## config.mk

```make
export PLATFORM = ihp-sg13g2
export DESIGN_NAME = hsem_task_queue
export DESIGN_NICKNAME = d
export VERILOG_FILES = /design/src/rtl/hsem_task_queue.sv
export SDC_FILE = /design/constraint.sdc
export NUM_CORES = 1
export LEC_CHECK = 0
export ABC_AREA = 1
export BUFFER_PORTS_ARGS = -buffer_cell sg13g2_buf_2
export CORE_ASPECT_RATIO = 1.1
export CORE_MARGIN = 35
export CORE_UTILIZATION = 25
export DETAILED_ROUTE_END_ITERATION = 8
export RECOVER_POWER = 25
export SYNTH_ARGS = -nofsm -noshare
export SYNTH_HDL_FRONTEND = slang
export SYNTH_SLANG_ARGS = --single-unit
```

## constraint.sdc

```tcl
create_clock -name hclk -period 1.3 [get_ports hclk]
set_clock_uncertainty 0.15 [all_clocks]
set_input_delay 0 -clock hclk [delete_from_list [all_inputs] [get_ports hclk]]
set_output_delay 0 -clock hclk [all_outputs]
set_load 0.02 [all_outputs]
```

## src/rtl/hsem_task_queue.sv

```systemverilog
// hsem_task_queue: NUM_CH independent task FIFOs, each DEPTH entries of DATA_W bits.
// AHB writes push into the channel selected by ch_sel. Each core pops its own channel.
// Per-channel head word, valid, occupancy, sticky overflow and a new-task pulse are exported.
module hsem_task_queue #(
  parameter int NUM_CH = 4,
  parameter int DATA_W = 32,
  parameter int DEPTH  = 4,
  localparam int CH_W  = $clog2(NUM_CH),
  localparam int PTR_W = $clog2(DEPTH),
  localparam int CNT_W = PTR_W + 1
) (
  input  logic                     hclk,
  input  logic                     hreset,
  input  logic                     wr_en,
  input  logic                     task_en,
  input  logic [CH_W-1:0]          ch_sel,
  input  logic [DATA_W-1:0]        ihwdata,
  input  logic [NUM_CH-1:0]        pop,
  input  logic [NUM_CH-1:0]        clr,
  output logic [NUM_CH*DATA_W-1:0] tsk_stat,
  output logic [NUM_CH-1:0]        tsk_vld,
  output logic [NUM_CH*CNT_W-1:0]  tsk_cnt,
  output logic [NUM_CH-1:0]        ovf,
  output logic [NUM_CH-1:0]        irq
);

  logic push;
  assign push = task_en & wr_en;

  genvar gi;
  generate
    for (gi = 0; gi < NUM_CH; gi++) begin : g_ch
      logic [DATA_W-1:0] mem_reg [DEPTH];
      logic [PTR_W-1:0]  wp_reg;
      logic [PTR_W-1:0]  rp_reg;
      logic [CNT_W-1:0]  cnt_reg;
      logic              ovf_reg;
      logic              vld_q_reg;
      logic              push_hit;
      logic              pop_ok;
      logic              full;
      logic              wr_ok;
      logic              drop;

      // A pop on an empty channel is ignored. A full channel still takes a push
      // when a pop frees a slot in the same cycle.
      assign push_hit = push && (ch_sel == CH_W'(gi));
      assign pop_ok   = pop[gi] && (cnt_reg != '0);
      assign full     = (cnt_reg == CNT_W'(DEPTH));
      assign wr_ok    = push_hit && (!full || pop_ok);
      assign drop     = push_hit && full && !pop_ok;

      // Storage array: no reset, because contents are masked whenever cnt is 0.
      always_ff @(posedge hclk) begin
        if (wr_ok && !clr[gi]) begin
          mem_reg[wp_reg] <= ihwdata;
        end
      end

      // Pointer, count and sticky flag update. Flush overrides push and pop.
      always_ff @(posedge hclk) begin
        if (hreset) begin
          wp_reg    <= '0;
          rp_reg    <= '0;
          cnt_reg   <= '0;
          ovf_reg   <= 1'b0;
          vld_q_reg <= 1'b0;
        end else begin
          vld_q_reg <= tsk_vld[gi];
          if (clr[gi]) begin
            wp_reg  <= '0;
            rp_reg  <= '0;
            cnt_reg <= '0;
            ovf_reg <= 1'b0;
          end else begin
            if (wr_ok) begin
              wp_reg <= wp_reg + PTR_W'(1);
            end
            if (pop_ok) begin
              rp_reg <= rp_reg + PTR_W'(1);
            end
            if (wr_ok && !pop_ok) begin
              cnt_reg <= cnt_reg + CNT_W'(1);
            end else if (pop_ok && !wr_ok) begin
              cnt_reg <= cnt_reg - CNT_W'(1);
            end
            if (drop) begin
              ovf_reg <= 1'b1;
            end
          end
        end
      end

      // Outputs depend only on registered state.
      assign tsk_vld[gi]                     = (cnt_reg != '0);
      assign tsk_stat[gi*DATA_W +: DATA_W]   = tsk_vld[gi] ? mem_reg[rp_reg] : '0;
      assign tsk_cnt[gi*CNT_W +: CNT_W]      = cnt_reg;
      assign ovf[gi]                         = ovf_reg;
      assign irq[gi]                         = tsk_vld[gi] & ~vld_q_reg;
    end
  endgenerate

endmodule

```

# ---- Word-level counts from Yosys, hierarchy flattened
# Memories as Yosys holds them, arrays and structs flattened. A register that Yosys moved wholly into a read port is not among the register bits.
# Index checks and enable logic that the tools add are counted.
# W data, S select, Z words.
dict set report totals {
  ff_bits 36
  latchBits 0
  ram_bits 512
  mem_bits_ro 0
  input_bits 46
  output_inout_bits 152
  word_cells 149
  mem_count 4
}
# name depth width rd rd_ports_with_merged_regs write_ports line
set mem_list {}
lappend mem_list {{g_ch[0].mem_reg} 4 32 1 1 1 33} ;# logic [DATA_W-1:0] mem_reg [DEPTH];
lappend mem_list {{g_ch[1].mem_reg} 4 32 1 1 1 33}
lappend mem_list {{g_ch[2].mem_reg} 4 32 1 1 1 33}
lappend mem_list {{g_ch[3].mem_reg} 4 32 1 1 1 33}
dict set report classes {
  n_addsub 16
  mul 0
  div_mod_pow 0
  order_cmp 0
  eq_ne 7
  n_shift 0
  n_mux 28
  bitwise_logic 9
  n_reduce_logical 65
}
# op count
set ops {}
lappend ops {{$mux W32} 4}
lappend ops {{$logic_and A1 B1 Y1} 32}
lappend ops {{$mux W3} 8}
lappend ops {{$add A2 B1 Y2 const B} 8}
lappend ops {{$logic_not A1 Y1} 16}
lappend ops {{$mux W2} 8}
lappend ops {{$add A3 B1 Y3 const B} 4}
lappend ops {{$eq A3 B3 Y1 const B} 4}
lappend ops {{$reduce_bool A3 Y1} 4}
lappend ops {{$sub A3 B1 Y3 const B} 4}
lappend ops {{$mux W1} 8}
lappend ops {{$reduce_bool A2 Y1} 4}
lappend ops {{$reduce_or A2 Y1} 4}
lappend ops {{$and A1 B1 Y1} 5}
lappend ops {{$eq A2 B2 Y1 const B} 2}
lappend ops {{$logic_or A1 B1 Y1} 4}
lappend ops {{$not A1 Y1} 4}
lappend ops {{$eq A2 B1 Y1 const B} 1}
lappend ops {{$logic_not A2 Y1} 1}

# ---- Depth between registers and ports, before layout
dict set report logic_depth {
  depth_word 8
  depth_mapped 13
  mapped_depth_nobuf 11
}

# ---- Worst setup path before layout
# Ideal clock, no wire load.
dict set report synth_path {
  path_kind {register to register}
  from {register g_ch[0].cnt_reg[0]}
  to {memory g_ch[0].mem_reg[3][31]}
  setup_ps 126
  t_arrival_ps 1092
  t_required_ps 1024
  slack_ps -69
  stages_incl_launch_ff 14
  n_path_buf 4
  period_less_slack_ps 1369
  path_cell_list {dfrbpq_1 > buf_4 > inv_1 > nand2_1 > nor2_1 > nor2_2 > buf_8 > nand2_2 > nor2_1 > nand2_2 > buf_8 > buf_16 > nand2_1 > o21ai_1}
}
dict set report synth_via {
  elab_chain_cells 7
  elab_cells_between_ends 9
  cone_classes {eq/ne: 1; mux: 2; reduce/logical: 6}
}
# element line
set synth_rtl {}
lappend synth_rtl {{from (decl)} 36} ;# logic [CNT_W-1:0] cnt_reg;
lappend synth_rtl {{from (signal assigned)} 83} ;# cnt_reg <= cnt_reg + CNT_W'(1);
lappend synth_rtl {{from (signal assigned)} 85} ;# cnt_reg <= cnt_reg - CNT_W'(1);
lappend synth_rtl {{$eq A3 B3 Y1 / $reduce_bool A3 Y1 (equally long branches)} {49, 48}}
lappend synth_rtl {{$logic_not A1 Y1 / $logic_and A1 B1 Y1 (equally long branches)} {50, 48}}
lappend synth_rtl {{$logic_or A1 B1 Y1 (*)} 50} ;# assign wr_ok = push_hit && (!full || pop_ok);
lappend synth_rtl {{$logic_and A1 B1 Y1 (*)} 50}
lappend synth_rtl {{$logic_and A1 B1 Y1 (*)} 55} ;# if (wr_ok && !clr[gi]) begin
lappend synth_rtl {{$mux W1 (*)} 55}
lappend synth_rtl {{$mux W1 (not written as such) (*)} 56} ;# mem_reg[wp_reg] <= ihwdata;
lappend synth_rtl {{to (decl)} 33}
# Every way passes the cells marked *; elsewhere a longest branch is shown, timed or not.

# ---- Worst setup path in the final report
dict set report layout_path {
  from {register g_ch[1].cnt_reg[1]}
  to {memory g_ch[1].mem_reg[0][5]}
}
dict set report layout_via {
  elab_chain_cells 7
  elab_cells_between_ends 9
  cone_classes {eq/ne: 1; mux: 2; reduce/logical: 6}
}
# element line
set layout_rtl {}
lappend layout_rtl {{from (decl)} 36}
lappend layout_rtl {{from (signal assigned)} 83}
lappend layout_rtl {{from (signal assigned)} 85}
lappend layout_rtl {{$eq A3 B3 Y1 / $reduce_bool A3 Y1 (equally long branches)} {49, 48}}
lappend layout_rtl {{$logic_not A1 Y1 / $logic_and A1 B1 Y1 (equally long branches)} {50, 48}}
lappend layout_rtl {{$logic_or A1 B1 Y1 (*)} 50}
lappend layout_rtl {{$logic_and A1 B1 Y1 (*)} 50}
lappend layout_rtl {{$logic_and A1 B1 Y1 (*)} 55}
lappend layout_rtl {{$mux W1 (*)} 55}
lappend layout_rtl {{$mux W1 (not written as such) (*)} 56}
lappend layout_rtl {{to (decl)} 33}
# Marks and branches as above.

==> key figures <==
Outcome
  • Status: finished, violations left
  • Failing checks: fanout limit, setup timing

Critical path
  • Critical Path AT: 1.58 ns
  • Crit Path Category: flop to flop
  • Endpoint type of the worst setup path: flop
  • Reg2Reg Launch Point: g_ch[1].cnt_reg[1]
  • Reg2Reg Depth: 13
  • Worst setup startpoint: g_ch[1].cnt_reg[1]
  • WP data required: 1.36 ns
  • R2r endpoint: g_ch[1].mem_reg[0][5]
  • Crit path launch type: flop
  • Crit-path max FO: 6
  • Flop-to-flop setup slack: -0.22 ns

Routing
  • WL/cell: 31.4 µm
  • First-pass DRT Iterations: 4
  • DR vias: 23700
  • Drt drc: 0
  • Antenna Nets Post-Route: 0
  • DRT iter0 DRCs: 1206
  • Avg Vias per Cell: 5.58
  • Routed wire length: 133 mm

Power
  • Comb pwr share: 8.8%
  • Fraction of power consumed by sequential logic: 54.8%
  • Sw Share: 17.7%
  • Peak supply drop: 16.1 mV
  • Clock power frac: 36.5%
  • Net switching power: 0.00796 W
  • Cell area power density: 628 nW/µm²
  • Leakage power: 8520 nW
  • Pint: 0.0369 W

Synthesis
  • Top_reg_cell synth: dfrbpq_1
  • Cell Area, Synth: 49900 µm²
  • Most common cell in the netlist: o21ai_1
  • Distinct cells, synth: 25
  • Mapped Cells: 3048
  • Post-synth top cells: o21ai_1, dfrbpq_1, nand2_1
  • Area leader, netlist: dfrbpq_1
  • Area contributors post-synth: dfrbpq_1, o21ai_1, nand2_1
  • Synth top area share: 54.6%
  • Register bit total from synthesis: 556
  • Avg Cell Area, Syn: 16.4 µm²
  • Yosys warns: 1
  • Register area share after synthesis: 54.6%

GRT
  • Final global-route overflow total: 0
  • Largest net degree at the start of global routing: 17
  • Antenna violations before repair: 3
  • GRT Total Usage: 6.22%
  • Global-route wire length before repair: 187 mm
  • Vias in the first global route: 23400

Die
  • # IOs: 198
  • Area of the core: 198000 µm²
  • # rows: 123
  • Initial core utilization: 25.2%
  • Die Wd: 496 µm
  • N_taps: 0
  • Die Y: 539 µm
  • Die area: 267000 µm²

Clocking
  • CTS tree: built
  • Clk pin slew, worst setup/hold paths: 0.03 ns
  • Hold_buf cts: 46
  • Clk sink count: 556
  • Root buffer cell: buf_16
  • Cts bufs inserted: 87
  • Clock tree buffer depth: 3
  • # H-tree levels: 4
  • Clock Latency Late Sink: 0.35 ns

Finish
  • Register area: 27300 µm²
  • Area grow syn2layout: 43.1%
  • Share of cells above drive strength 1: 25.7%
  • Multi-input gate area: 18100 µm²
  • Design area: 71400 µm²
  • Max FFs per register: 512
  • Number of fill cells: 12300
  • Layout Cells excl Fill: 4244
  • Diode count: 0
  • Final layout net count: 4281

Worst hold path
  • Hold_sp: task_en
  • Worst min path class: input port to flop
  • Hold Path End: g_ch[3].ovf_reg
  • Worst hold stages: 7

Placed design
  • GP Congestion: 0.506
  • Placed cells: 4022
  • Placed Area: 57700 µm²
  • I/O Buffers: 197
  • DP Wirelength: 102 mm

Timing
  • Slew Limit Fails: 0
  • Setup violations, final: 538
  • Slew margin rel.: 86.1%
  • Period minus WS final: 1.52 ns
  • Max-fanout violation count: 1
  • Fin worst setup slack: -0.215 ns
  • Achievable Freq: 660 MHz
  • RSZ-0062 raised after global routing: true
  • Fin. Hold Viols: 0
  • Crit share post-route: 117%
  • Worst-margin pin slew: 0.349 ns

Run
  • MaxCap Viol Count: 0
==> cell type report <==
cell class                 count  area share [%]
sequential                   556            38.2
multi-input combinational   1925            25.3
timing repair buffer         828            22.4
clock buffer                  97            6.16
tie                          556            5.65
inverter                     281            2.23
clock inverter                 1          0.0152
==> cell usage in the layout, fill, tap and decap left out, drive strengths merged <==
cell         instances
dfrbpq             556
nor3                23
nor2b                8
xnor2                6
dlygate4sd2          1
buf                879
nand4                2
dlygate4sd3         45
nand2              552
o21ai              716
tiehi              556
nor2                64
a21oi              345
inv                282
nand3               75
nand2b             134
==> cells by family after synthesis <==
family,count (synthesis),share of synthesized area (%)
flip-flops,556,54.6
AO/OA/AOI/OAI,1061,19.3
buffers and inverters,566,12.1
other,1,0.0145
AND/OR/NAND/NOR,858,13.9
XOR/XNOR,6,0.175
==> worst max-delay path by stage <==
stage	slack (ns)	end	cells past startpoint
final	-0.22	g_ch[1].mem_reg[0][5]	13
after global routing	-0.34	tsk_stat[119]	9
after CTS	-0.22	tsk_stat[124]	7
after detailed placement	-0.20	g_ch[2].mem_reg[2][20]	11
after global placement	-0.12	g_ch[2].mem_reg[0][4]	11
after floorplan	0.0006	g_ch[1].cnt_reg[2]	12
==> metal layers <==
metal	wire, µm	global-route usage, %
Metal3	59800	10.4
Metal2	69400	14.8
Metal5	45	0
Metal4	3770	0.0878
==> repair_timing <==
item / in CTS / in global routing
setup buffers: 49 / 43
setup endpoints to repair: 407 / 661
endpoints found under the hold margin: 444 / 1
pin swaps: 131 / 100
resized for setup: 713 / 242
==> critical path, cell delays in order (launching register included) <==
cell      delay [ns]
dfrbpq_1        0.18
nor2_2          0.05
buf_1           0.07
nand3_1         0.04
buf_4           0.10
nand2_2         0.07
inv_4           0.03
nand2b_2        0.07
nor3_2          0.18
buf_2           0.13
buf_8           0.10
buf_2           0.10
nand2_1         0.06
o21ai_1         0.05
==> through the flow <==
stage | power, W | setup slack (ns) | util, % | TNS (ns) | hold WS (ns)
finish | 0.0449 | -0.215 | 36.1 | -38.91 | 0.0411
global route | 0.0460 | -0.336 | 36.1 | -100.13 | -0.0363
CTS | 0.0448 | -0.221 | 34.9 | -45.94 | -0.0310
detailed placement | 0.0277 | -0.198 | 29.1 | -22.66 | 0.0654
global placement | 0.0276 | -0.121 | 29.1 | -14.23 | 0.0583
floorplan | 0.0264 | 0.000597 | - | 0 | -0.0251
==> power by group through the flow <==
stage | Combinational, W | Clock, W | Sequential (W)
finish | 0.00394 | 0.0164 | 0.0246
global route | 0.00431 | 0.0171 | 0.0246
CTS | 0.00376 | 0.0165 | 0.0246
detailed placement | 0.00294 | 0 | 0.0247
global placement | 0.00290 | 0 | 0.0247
floorplan | 0.00177 | 0 | 0.0247
Power figures use the tool's default switching activity.
